`config.mk`:
```
export PLATFORM = ihp-sg13g2
export DESIGN_NAME = norm_shift_pipe
export DESIGN_NICKNAME = d
export VERILOG_FILES = /design/src/rtl/norm_shift_pipe.sv
export SDC_FILE = /design/constraint.sdc
export NUM_CORES = 1
export LEC_CHECK = 0
export BUFFER_PORTS_ARGS = -buffer_cell sg13g2_buf_4
export CAP_MARGIN = 20
export CELL_PAD_IN_SITES_DETAIL_PLACEMENT = 1
export CELL_PAD_IN_SITES_GLOBAL_PLACEMENT = 2
export CORE_ASPECT_RATIO = 1.4
export CORE_MARGIN = 20
export CORE_UTILIZATION = 43
export CTS_CLUSTER_SIZE = 8
export DETAILED_ROUTE_END_ITERATION = 10
export GPL_TIMING_DRIVEN = 0
export PLACE_DENSITY_LB_ADDON = 0.05
export SYNTH_ARGS = -nofsm -noshare
export SYNTH_HDL_FRONTEND = slang
export SYNTH_SLANG_ARGS = --single-unit
export TNS_END_PERCENT = 20
```
`constraint.sdc`:
```
create_clock -name clk -period 4.42 [get_ports clk]
set_input_delay 0.442 -clock clk [delete_from_list [all_inputs] [get_ports clk]]
set_output_delay 0.442 -clock clk [all_outputs]
set_load 0.005 [all_outputs]
```
`src/rtl/norm_shift_pipe.sv`:
```
// Two-stage post-add normaliser: stage 1 registers the operands with a leading-zero count,
// stage 2 registers the shifted mantissa, adjusted exponent and flags. Optional exp_ovf/exp_unf
// outputs are enabled by defining NORM_EXC_FLAGS_EN.
module norm_shift_pipe #(
   parameter int unsigned MANT_W = 27,
   parameter int unsigned EXP_W  = 8
) (
   input  logic              clk,
   input  logic              rst,
   input  logic              in_valid,
   output logic              in_ready,
   input  logic [MANT_W-1:0] adder_out,
   input  logic              ovf,
   input  logic [EXP_W-1:0]  exp_in,
   output logic              out_valid,
   input  logic              out_ready,
   output logic [MANT_W-1:0] mant_out,
   output logic [EXP_W-1:0]  exp_out,
   output logic              zero_out
`ifdef NORM_EXC_FLAGS_EN
   ,
   output logic              exp_ovf,
   output logic              exp_unf
`endif
);

   localparam int unsigned LZC_W = $clog2(MANT_W + 1);

   logic              r_v1;
   logic              r_v2;
   logic [MANT_W-1:0] r_mant1;
   logic              r_ovf1;
   logic [EXP_W-1:0]  r_exp1;
   logic [LZC_W-1:0]  r_lzc1;

   logic              w_s1_load;
   logic              w_s2_load;
   logic [LZC_W-1:0]  w_lzc;
   logic [EXP_W:0]    w_sum;
   logic              w_sat;
   logic              w_clamp;
   logic [31:0]       w_lzc_ext;
   logic [31:0]       w_exp_ext;
   logic [31:0]       w_shamt;
   logic [MANT_W-1:0] w_mant;
   logic [EXP_W-1:0]  w_exp;
   logic              w_zero;

   assign w_s2_load = !r_v2 || out_ready;
   assign w_s1_load = !r_v1 || w_s2_load;
   assign in_ready  = w_s1_load;
   assign out_valid = r_v2;

   // Highest set bit is visited last and wins; all-zero input leaves MANT_W.
   always_comb begin
      w_lzc = LZC_W'(MANT_W);
      for (int i = 0; i < MANT_W; i++) begin
         if (adder_out[i]) w_lzc = LZC_W'(MANT_W - 1 - i);
      end
   end

   always_ff @(posedge clk or posedge rst) begin
      if (rst) begin
         r_v1    <= 1'b0;
         r_mant1 <= '0;
         r_ovf1  <= 1'b0;
         r_exp1  <= '0;
         r_lzc1  <= '0;
      end else if (w_s1_load) begin
         r_v1 <= in_valid;
         if (in_valid) begin
            r_mant1 <= adder_out;
            r_ovf1  <= ovf;
            r_exp1  <= exp_in;
            r_lzc1  <= w_lzc;
         end
      end
   end

   assign w_sum     = {1'b0, r_exp1} + (EXP_W + 1)'(1);
   assign w_sat     = w_sum >= {1'b0, {EXP_W{1'b1}}};
   assign w_lzc_ext = 32'(r_lzc1);
   assign w_exp_ext = 32'(r_exp1);
   // Shift is limited by the exponent so the result goes subnormal instead of negative.
   assign w_clamp   = w_lzc_ext >= w_exp_ext;
   assign w_shamt   = w_clamp ? w_exp_ext : w_lzc_ext;

   always_comb begin
      w_mant = r_mant1;
      w_exp  = r_exp1;
      w_zero = 1'b0;
      if (r_ovf1) begin
         w_mant = {1'b1, r_mant1[MANT_W-1:2], r_mant1[1] | r_mant1[0]};
         w_exp  = w_sat ? {EXP_W{1'b1}} : w_sum[EXP_W-1:0];
      end else if (!r_mant1[MANT_W-1]) begin
         if (r_mant1 == '0) begin
            w_mant = '0;
            w_exp  = '0;
            w_zero = 1'b1;
         end else begin
            w_mant = r_mant1 << w_shamt;
            w_exp  = w_clamp ? '0 : EXP_W'(w_exp_ext - w_lzc_ext);
         end
      end
   end

`ifdef NORM_EXC_FLAGS_EN
   logic w_exp_ovf;
   logic w_exp_unf;
   assign w_exp_ovf = r_ovf1 && w_sat;
   assign w_exp_unf = !r_ovf1 && !r_mant1[MANT_W-1] && (r_mant1 != '0) && w_clamp;
`endif

   always_ff @(posedge clk or posedge rst) begin
      if (rst) begin
         r_v2     <= 1'b0;
         mant_out <= '0;
         exp_out  <= '0;
         zero_out <= 1'b0;
`ifdef NORM_EXC_FLAGS_EN
         exp_ovf  <= 1'b0;
         exp_unf  <= 1'b0;
`endif
      end else if (w_s2_load) begin
         r_v2 <= r_v1;
         if (r_v1) begin
            mant_out <= w_mant;
            exp_out  <= w_exp;
            zero_out <= w_zero;
`ifdef NORM_EXC_FLAGS_EN
            exp_ovf  <= w_exp_ovf;
            exp_unf  <= w_exp_unf;
`endif
         end
      end
   end

endmodule

```
==> results of run 1 <==
## stage by stage
step | power [mW] | hold WS (ns) | instances | instance area (um^2)
after floorplan | 1.67 | 0.270 | 670 | 10600
after global placement | 1.97 | 0.274 | 747 | 11700
after detailed placement | 2.03 | 0.278 | 818 | 12200
after CTS | 2.83 | 0.277 | 836 | 13000
after global routing | 2.93 | 0.277 | 836 | 13000
final | 2.82 | 0.281 | 836 | 13000
## flip-flops by register name (all words and copies together), names as in the netlist
signal,count
exp_out,8
r_ovf1,1
out_valid,1
r_mant1,27
r_v1,1
zero_out,1
r_lzc1,5
r_exp1,8
mant_out,27
## cell usage in the layout (no fill, tap or decap), drive strengths merged, types with 22 or more instances in the layout
cell type  instances
buf              239
dfrbpq            79
o21ai             72
nand2             67
mux2              54
a21oi             53
nor2              39
inv               33
mux4              28
nand3             24
a22oi             22
## worst paths after layout
kind                         startpoint      endpoint  slack [ns]  cells after the start
hold / removal             mant_out[10]  mant_out[10]        0.28                      2
setup reg to reg              r_exp1[1]  mant_out[18]        1.42                     16
hold reg to reg            mant_out[10]  mant_out[10]        0.28                      2
setup / recovery              r_exp1[1]  mant_out[18]        1.42                     16
min in group asynchronous           rst   mant_out[9]        0.61                      3
max in group asynchronous           rst   r_mant1[15]        3.13                      6
## cell families (layout without fill, tap and decap cells)
family / after synthesis / after routing / share of synthesized area, %
flops: 79 / 79 / 36.6
buf+inv: 106 / 272 / 8.12
mux: 82 / 82 / 19.4
compound gates: 175 / 175 / 16.7
simple gates: 215 / 215 / 17.4
xor+xnor: 13 / 13 / 1.78
## power groups by stage
stage          logic [mW]  registers, mW  clock network, mW
4_1_cts             0.829           1.20              0.799
6_report            0.833           1.20              0.787
3_5_place_dp        0.823           1.21                  0
3_3_place_gp        0.764           1.21                  0
5_1_grt             0.897           1.21              0.824
2_1_floorplan       0.474           1.19                  0
## Yosys cell counts (2+ instances only)
cell	instances	area share (%)
sg13g2_a21o_1	7	0.84
sg13g2_a21oi_1	53	4.5
sg13g2_a221oi_1	21	2.9
sg13g2_a22oi_1	22	2.3
sg13g2_and2_1	7	0.60
sg13g2_and3_1	2	0.24
sg13g2_buf_1	57	3.9
sg13g2_buf_2	4	0.34
sg13g2_buf_4	8	1.1
sg13g2_buf_8	5	1.1
sg13g2_dfrbpq_1	79	37
sg13g2_inv_1	32	1.6
sg13g2_mux2_1	53	9.1
sg13g2_mux4_1	28	10
sg13g2_nand2_1	67	4.6
sg13g2_nand2b_1	21	1.8
sg13g2_nand3_1	24	2.1
sg13g2_nand3b_1	2	0.24
sg13g2_nand4_1	5	0.51
sg13g2_nor2_1	38	2.6
sg13g2_nor2b_1	8	0.69
sg13g2_nor3_1	13	1.1
sg13g2_nor4_1	9	0.93
sg13g2_o21ai_1	72	6.2
sg13g2_or2_1	11	0.94
sg13g2_or3_1	3	0.36
sg13g2_xnor2_1	12	1.6
## cell type report
cell class / instances / area (um^2)
fillers: 1621 / 11000
flip-flops and latches: 79 / 3870
plain buffers: 74 / 684
clock inverters: 1 / 5.44
inverters: 32 / 174
repair buffers: 148 / 1630
multi-input cells: 485 / 5850
clock buffers: 17 / 749
## metal layers
layer | global-route usage (%) | part of all wire, % | vias up
Metal5 | 0 | 0.075 | -
Metal4 | 1.96 | 9.4 | 16
Metal3 | 17.1 | 41 | 315
Metal2 | 29.0 | 50 | 2985
Metal1 | - | - | 2825
## worst reg2reg max path, stage delays in order (launching register included)
cell,delay [ns]
sg13g2_dfrbpq_1,0.17
sg13g2_buf_4,0.09
sg13g2_buf_1,0.18
sg13g2_nor2b_1,0.07
sg13g2_o21ai_1,0.19
sg13g2_a221oi_1,0.16
sg13g2_o21ai_1,0.13
sg13g2_buf_4,0.15
sg13g2_mux2_1,0.14
sg13g2_buf_2,0.13
sg13g2_buf_8,0.09
sg13g2_buf_1,0.32
sg13g2_buf_8,0.17
sg13g2_buf_1,0.26
sg13g2_mux2_1,0.26
sg13g2_a221oi_1,0.22
sg13g2_a221oi_1,0.13
==> metrics, run 1 <==
First DRT Iteration DRCs 552; count of endpoints failing setup in the final report 0; Metal2 routed wirelength after detailed routing 16500 um; RSZ-0062 raised after global routing no; pre-CTS WS 1.49 ns; count of unique library cells instantiated by Yosys 34; initial antenna violation count 0; full die area 38900 um^2; status complete, but fails checks; area of the core roughly 24000 um^2; final worst-path setup slack 1.42 ns; grt total ovfl 0; number of buffers created by CTS 17; violated checks max-fanout violations; highest attainable clock frequency 334 MHz; Bufs on Longest Clock Path 2; Tmin final ~3.0 ns; Pwr Density 217 nW/um^2; overall die width 173 um; number of clock sinks 79; kind of cell adding the most delay to the critical path buffers and inverters; net count after synthesis 710; Maximum Capacitance Violations 0; Metal4 routed WL 3110 um; net load switching power 0.724 mW; Post-CTS Repair Setup Buffers 0; routed wirelength normalized by instance count a little under 40 um; delay of the slowest cell on the worst path 0.32 ns; worst path buffer plus inverter count 8; maximum number of pins on one net before global-route repair 17; final weighted congestion in routability-driven placement 0.546; wire length after detailed routing 33300 um; initial standard-cell utilization of the core 44.2%; clock root buffer sg13g2_buf_8; number of max-fanout violations in the final report 1; detailed-route DRC error count 0; P&R area growth vs syn 22.6%; sort of element at the end of the critical path register; Peak VDD IR 4.82 mV; clock-pin slew on the worst setup and hold paths roughly 0.030 ns; startpoint-to-endpoint class of the critical path register to register; detailed-placement wirelength estimate 27300 um; Clock Latency Late Sink ~0.3 ns; final count of hold timing violations 0; area of the mapped netlist 10600 um^2; Gate Count Post-Synth 670; final core utilization 54.1%; FP Rows between 40 and 50; via count of the first global-routing pass 6294; routed length on Metal3 13700 um; Seq/Total Area, Yosys 36.6%; detail-routed via count per cell 7.35; total negative slack for setup checks 0 ns; static power due to leakage 694 nW; count of buffers from port buffering 77; clock power share about 28%; height of the die about 230 um; Top FF cell, synth sg13g2_dfrbpq_1; post-route clock period utilization ~68%; remaining antenna violation count after routing 0; Nets 877; count of H-tree levels built during CTS 4; required time of the critical path 4.57 ns; slowest stage cell on the critical path sg13g2_buf_1; post_cts resized 0; Setup crit start kind register; count of inserted antenna diode cells 0; count of vias placed by the detailed router roughly 6k; count of state elements after synthesis 79; warnings from Yosys 1; Crit path arrival time 3.15 ns; count of final max-slew check failures 0; I/O Pins 78; internal power 2.09 mW; portion of total power attributed to combinational logic roughly 30%; Slew HR around 83%; number of well-tap cells placed 0; switching part of the total power 25.7%; Avg Cell Area, Syn 15.8 um^2; Pre-antenna DRT Iters 4; worst-path maximum fanout 8; Hold Buf Count CTS 0; worst clock skew on the final layout 0.0105 ns; fraction of layout cells with a size suffix above 1 13.9%; power share of the sequential group 42.5%; combined global-route utilization of all metal layers 11.7%; transition time at the pin with the least slew margin 0.431 ns; global-route wire length before repair 49200 um; class of the most critical hold timing path register to register; CTS tree built; cells traversed along the worst timing path buf_4 -> buf_1 -> nor2b_1 -> o21ai_1 -> a221oi_1 -> o21ai_1 -> buf_4 -> mux2_1 -> buf_2 -> buf_8 -> buf_1 -> buf_8 -> buf_1 -> mux2_1 -> a221oi_1 -> a221oi_1
Note: power is estimated with default switching activity, not from simulation.
==> inputs of run 2 (changes only) <==
Settings changed: ABC_AREA from default to 1, CORE_UTILIZATION 43 to 36.
Clock period 4.42 ns to 2.8 ns, I/O delays scaled along.
==> run 2 against run 1 <==
Against the previous run:
- the flow still finishes with violations (max-fanout violations)
- register-to-register slack worse by 1.3 ns
- critical path depth is 8 higher
- synthesized cell count is 28% higher
- via count is 8.5% higher
- global-route usage is 1.1 points lower
- core utilization is 8.3 points lower
- die area is 15% higher
- critical endpoint is now mant_out[8]
- combinational power is 48% higher
==> metrics, run 2 <==
full die area 44900 um^2 (+15%); worst-path maximum fanout 8 (unchanged); static power due to leakage 935 nW (+35%); sort of element at the end of the critical path register; top cell type's share of synthesized area 36.6% (about the same); startpoint-to-endpoint class of the critical path register to register; most instantiated library cell after synthesis sg13g2_nand2_1; maximum number of pins on one net before global-route repair 17 (unchanged); RSZ-0062 raised after global routing yes; count of unique library cells instantiated by Yosys 30 (-12%); combined global-route utilization of all metal layers 10.6% (-1.1 points); class of the most critical hold timing path input port to register; net load switching power 1.23 mW (+70%); Seq/Total Area, Yosys 36.6% (about the same); Metal2 routed wirelength after detailed routing 17500 um (+6.5%); global-route wire length before repair 51700 um (+5.0%); routed length on Metal3 14300 um (+4.7%); FILL cells 2153 (+33%); most common cell after layout, fill and taps aside sg13g2_nand2_1; leading post-synthesis cells by instance count sg13g2_nand2_1, sg13g2_o21ai_1, sg13g2_nand3_1; warnings from Yosys 1 (unchanged); count of H-tree levels built during CTS 4 (unchanged); number of max-fanout violations in the final report 1 (unchanged); top cells by area in the synthesized netlist sg13g2_dfrbpq_1, sg13g2_nand2_1, sg13g2_o21ai_1; highest attainable clock frequency 370 MHz (+11%); Metal4 routed WL 2830 um (-8.9%); final count of hold timing violations 0 (unchanged); final weighted congestion in routability-driven placement 0.549 (+0.70%); Clock Latency Late Sink 0.30 ns (about the same); initial antenna violation count 0 (unchanged); Pre-antenna DRT Iters 4 (unchanged); cell type contributing the most total cell area after synthesis sg13g2_dfrbpq_1; biggest regs mant_out (27), r_mant1 (27); number of buffers created by CTS 17 (unchanged); Nets 1062 (+21%); First DRT Iteration DRCs 517 (-6.3%); internal power 3.23 mW (+54%); violated checks max-fanout violations; number of clock sinks 79 (unchanged); height of the die 243 um (+7.6%); CTS tree built; detailed-placement wirelength estimate 28700 um (+5.3%); most used cells in the layout excluding fill and tap cells sg13g2_nand2_1, sg13g2_o21ai_1, sg13g2_nand3_1; clock power share 27.7% (-0.2 points); count of vias placed by the detailed router 6660 (+8.5%); initial standard-cell utilization of the core 37.2% (-6.9 points); via count of the first global-routing pass 6835 (+8.6%); Pwr Density 343 nW/um^2 (+58%); fraction of layout cells with a size suffix above 1 15.6% (+1.7 points); area of the core 28400 um^2 (+19%); Tmin final 2.70 ns (-0.295 ns); required time of the critical path 2.98 ns (-1.59 ns); count of final max-slew check failures 0 (unchanged); detail-routed via count per cell 6.52 (-11%); Hold Buf Count CTS 0 (unchanged); count of state elements after synthesis 79 (unchanged); Worst R2R Path Depth 24 (+8); grt total ovfl 0 (unchanged); worst clock skew on the final layout 0.00541 ns (-0.00511 ns); Gate Count Post-Synth 857 (+28%); Maximum Capacitance Violations 0 (unchanged); portion of total power attributed to combinational logic 27.5% (-2.1 points); Setup crit start kind register; final core utilization 45.8% (-8.3 points); P&R area growth vs syn 23.1%; Bufs on Longest Clock Path 2 (unchanged); wire length after detailed routing 34700 um (+4.3%); routed wirelength normalized by instance count 34.0 um (-15%); Min Hold Slack 0.163 ns (-0.118 ns); clock-pin slew on the worst setup and hold paths 0.03 ns (about the same); count of endpoints failing setup in the final report 0 (unchanged); count of inserted antenna diode cells 0 (unchanged); Avg Cell Area, Syn 12.3 um^2 (-22%); top routing layer in use Metal5; Crit path arrival time 2.88 ns (-0.27 ns); detailed-route DRC error count 0 (unchanged); FP Rows 52 (+8.3%); Slew HR 83.3% (+0.47 points); I/O Pins 78 (unchanged); clock root buffer sg13g2_buf_8; area of the mapped netlist 10600 um^2 (about the same); count of buffers from port buffering 77 (unchanged); transition time at the pin with the least slew margin 0.419 ns (-0.0117 ns); overall die width 185 um (+7.1%); post-route clock period utilization 96.5% (+29 points); status complete, but fails checks; Worst Hold Path Cells 3 (+1); slack of the worst reg-to-reg path 0.1 ns (-1.33 ns); Top FF cell, synth sg13g2_dfrbpq_1; remaining antenna violation count after routing 0 (unchanged); Peak VDD IR 4.28 mV (-11%); power share of the sequential group 44.8% (+2.3 points); switching part of the total power 27.6% (+1.9 points); net count after synthesis 897 (+26%); number of well-tap cells placed 0 (unchanged)
run 2: power groups by stage:
stage | Clock, mW | Combinational [mW] | Sequential, mW
6_report | 1.24 | 1.23 | 2.00
5_1_grt | 1.30 | 1.36 | 2.03
2_1_floorplan | 0 | 0.660 | 1.95
4_1_cts | 1.26 | 1.22 | 2.00
3_3_place_gp | 0 | 1.14 | 2.02
3_5_place_dp | 0 | 1.21 | 2.01
run 2: stage by stage:
| stage | setup TNS (ns) | power (mW) | setup WS (ns) | instance area (um^2) | cells |
|---|---|---|---|---|---|
| 2_1_floorplan | 0 | 2.61 | 0.929 | 10600 | 857 |
| 3_3_place_gp | 0 | 3.17 | 0.355 | 11700 | 934 |
| 3_5_place_dp | -3.56 | 3.23 | -0.230 | 12100 | 996 |
| 4_1_cts | 0 | 4.49 | 0.0581 | 12900 | 1016 |
| 5_1_grt | -0.194 | 4.69 | -0.0493 | 13000 | 1021 |
| 6_report | 0 | 4.46 | 0.0988 | 13000 | 1021 |
run 2: layout make-up:
type | instances | area [um^2] | area share, %
inverters | 88 | 495 | 3.81
clock inverters | 1 | 5.44 | 0.0418
plain buffers | 53 | 679 | 5.22
repair buffers | 146 | 1670 | 12.8
clock buffers | 17 | 749 | 5.76
multi-input cells | 637 | 5540 | 42.6
flip-flops and latches | 79 | 3870 | 29.8
run 2: critical path, cell delays in order, from the launching register on:
cell and delay (ns):
sg13g2_dfrbpq_1 0.18, sg13g2_buf_8 0.08, sg13g2_xnor2_1 0.16, sg13g2_a21oi_2 0.11
sg13g2_a21oi_2 0.10, sg13g2_nand2_2 0.06, sg13g2_nand2_2 0.05, sg13g2_nand3_1 0.16
sg13g2_nand2_2 0.09, sg13g2_buf_8 0.09, sg13g2_buf_2 0.11, sg13g2_nand2_2 0.05
sg13g2_o21ai_1 0.04, sg13g2_buf_2 0.11, sg13g2_buf_2 0.09, sg13g2_inv_4 0.03
sg13g2_buf_4 0.10, sg13g2_buf_8 0.09, sg13g2_buf_2 0.12, sg13g2_nand3_1 0.08
sg13g2_nand3_1 0.17, sg13g2_nand3_1 0.11, sg13g2_nand3_1 0.12, sg13g2_a21oi_1 0.15
sg13g2_a21o_1 0.10
run 2: path summary, 6_finish.rpt:
check	startpoint	endpoint
worst max-delay path	r_exp1[1]	mant_out[8]
worst min-delay path	ovf	r_ovf1
worst max register to register	r_exp1[1]	mant_out[8]
worst min register to register	mant_out[7]	mant_out[7]
max in group asynchronous	rst	r_mant1[19]
min in group asynchronous	rst	mant_out[24]
run 2: metal layers:
layer / up-vias / GRT usage, %
Metal1: 3237 / -
Metal2: 3155 / 27.4
Metal4: 2 / 1.05
Metal3: 266 / 15.3
Metal5: - / 0
run 2: logic make-up after synthesis:
family / after synthesis / synth area share (%)
buf+inv: 141 / 11.1
simple gates: 413 / 31.5
compound gates: 215 / 19.5
xor+xnor: 8 / 1.10
flops: 79 / 36.6
mux: 1 / 0.172
run 2: what timing repair did:
action                     CTS  global route
pin swaps                    4             7
hold endpoints to repair     0             0
resized for setup            9            11
setup buffers                2             5
cloned                       0             0
setup endpoints to repair   24            26
==> inputs of run 3 (changes only) <==
Settings changed: CORE_MARGIN 20 to default, CTS_CLUSTER_SIZE 8 to 7.
==> run 3 against run 2 <==
Against the previous run:
- the flow still finishes with violations (max-fanout violations)
- sequential power about the same
- critical endpoint is now mant_out[16]
- worst setup slack better by 0.026 ns
- largest power group unchanged
- non-clock buffer count up 1
- combinational power about the same
- cell count about the same
- clock power about the same
- critical path type unchanged
- die area down 4.7%
- cell area about the same
- global-route usage up 0.43 points
- register-to-register slack better by 0.03 ns
==> metrics, run 3 (synthesized netlist as in run 2, its figures left out) <==
fraction of layout cells with a size suffix above 1 15.1% (-0.50 points); detailed-route DRC error count 0 (unchanged); violated checks max-fanout violations; area of the core 28900 um^2 (+1.9%); via count of the first global-routing pass 6712 (-1.8%); I/O Pins 78 (unchanged); clock-pin slew on the worst setup and hold paths 0.03 ns (about the same); static power due to leakage 976 nW (+4.4%); wire length after detailed routing 35000 um (+0.89%); combined global-route utilization of all metal layers 11.0% (+0.43 points); FP Rows 53 (+1.9%); final count of hold timing violations 0 (unchanged); class of the most critical hold timing path input port to register; CTS tree built; final core utilization 44.9% (-0.91 points); highest attainable clock frequency 374 MHz (+0.96%); total negative slack for setup checks 0 ns (unchanged); worst-path maximum fanout 8 (unchanged); Pwr Density 345 nW/um^2 (+0.57%); count of H-tree levels built during CTS 4 (unchanged); Pre-antenna DRT Iters 5 (+1); number of well-tap cells placed 0 (unchanged); initial standard-cell utilization of the core 36.5% (-0.70 points); number of max-fanout violations in the final report 1 (unchanged); remaining antenna violation count after routing 0 (unchanged); dpl cells 996 (unchanged); final weighted congestion in routability-driven placement 0.525 (-4.5%); biggest regs mant_out (27), r_mant1 (27); Crit path arrival time 2.86 ns (-0.02 ns); FILL cells 2165 (+0.56%); count of vias placed by the detailed router 6579 (-1.2%); P&R area growth vs syn 23.0% (about the same); count of endpoints failing setup in the final report 0 (unchanged); detail-routed via count per cell 6.44 (-1.3%); Maximum Capacitance Violations 0 (unchanged); most used cells in the layout excluding fill and tap cells sg13g2_nand2_1, sg13g2_o21ai_1, sg13g2_nand3_1; total power after layout 4.48 mW (+0.47%); most common cell after layout, fill and taps aside sg13g2_nand2_1; First DRT Iteration DRCs 481 (-7.0%); transition time at the pin with the least slew margin 0.408 ns (-0.0117 ns); startpoint-to-endpoint class of the critical path register to register; clock root buffer sg13g2_buf_8; maximum number of pins on one net before global-route repair 17 (unchanged); number of buffers created by CTS 17 (unchanged); full die area 42700 um^2 (-4.7%); Setup crit start kind register; slack of the worst reg-to-reg path 0.12 ns (+0.03 ns); Bufs on Longest Clock Path 2 (unchanged); Peak VDD IR 7.68 mV (+79%); global-route wire length before repair 51700 um (+0.13%); count of buffers from port buffering 77 (unchanged); grt total ovfl 0 (unchanged); Slew HR 83.7% (+0.47 points); Min Hold Slack 0.164 ns (+0.00103 ns); combined flip-flop and latch cell area 3870 um^2 (about the same); Clock Latency Late Sink 0.30 ns (about the same); height of the die 238 um (-2.1%); status complete, but fails checks; non-filler instance count after layout 1022 (+0.098%); detailed-placement wirelength estimate 28900 um (+0.44%); overall die width 180 um (-2.7%); count of final max-slew check failures 0 (unchanged); Nets 1063 (+0.094%); post-route clock period utilization 95.6% (-0.92 points); sort of element at the end of the critical path register; routed wirelength normalized by instance count 34.2 um (+0.79%); Tmin final 2.68 ns (-0.0257 ns); count of inserted antenna diode cells 0 (unchanged); initial antenna violation count 0 (unchanged); number of clock sinks 79 (unchanged); worst clock skew on the final layout 0.00947 ns (+0.00406 ns); area occupied by multi-input gates 5530 um^2 (-0.16%); required time of the critical path 2.98 ns (about the same)
## run 3: cell count changes in the layout (fill, tap and decap cells not counted), sizes merged
cell  previous run  this run
buf            216       217
## run 3: critical path, cell delays in order (launching register included)
cell and delay (ns):
sg13g2_dfrbpq_1 0.18, sg13g2_buf_8 0.08, sg13g2_xnor2_1 0.16, sg13g2_a21oi_2 0.12
sg13g2_a21oi_2 0.10, sg13g2_nand2_2 0.06, sg13g2_nand2_2 0.06, sg13g2_nand3_1 0.14
sg13g2_nand2_2 0.07, sg13g2_buf_8 0.08, sg13g2_buf_2 0.11, sg13g2_o21ai_1 0.08
sg13g2_buf_2 0.16, sg13g2_inv_2 0.11, sg13g2_buf_2 0.13, sg13g2_buf_1 0.23
sg13g2_nand3_1 0.25, sg13g2_nand3_1 0.08, sg13g2_nand3_1 0.12, sg13g2_a22oi_1 0.13
sg13g2_nand2b_1 0.08, sg13g2_nand2_1 0.04
## run 3: layout make-up
type                       count  area share [%]
buffer                        53            5.22
clock buffer                  17            5.77
clock inverter                 1          0.0419
inverter                      88            3.78
multi-input combinational    637            42.6
sequential                    79            29.8
timing repair buffer         147            12.8
## run 3: timing repair
action / 4_1_cts / 5_1_grt
gates resized for setup: 6 / 11
setup endpoints to repair: 24 / 27
pin swaps: 3 / 11
setup buffers: 2 / 6
hold buffers: 0 / 0
## run 3: worst paths after layout
check / start / end / cells past startpoint
max: r_exp1[1] / mant_out[16] / 21
min: exp_in[2] / r_exp1[2] / 3
max reg2reg: r_exp1[1] / mant_out[16] / 21
min reg2reg: mant_out[7] / mant_out[7] / 2
max in group asynchronous: rst / r_mant1[21] / 5
min in group asynchronous: rst / mant_out[24] / 3
## run 3: power by group
part | internal [mW] | switching (mW)
logic | 0.534 | 0.688
registers | 1.84 | 0.165
clock network | 0.855 | 0.399
total | 3.23 | 1.25
## run 3: stage by stage
stage                     setup WS, ns  area, um^2
after global placement           0.343       11700
after detailed placement        -0.220       12100
after global routing           -0.0205       13000
after floorplan                  0.929       10600
final                            0.125       13000
after CTS                       0.0295       12900
## run 3: layer usage
metal | track usage, % | vias to the layer above | wire length, um
Metal4 | 1.03 | 4 | 2270
Metal1 | - | 3235 | -
Metal5 | 0 | - | 19
Metal2 | 28.3 | 3107 | 18500
Metal3 | 15.8 | 233 | 14200
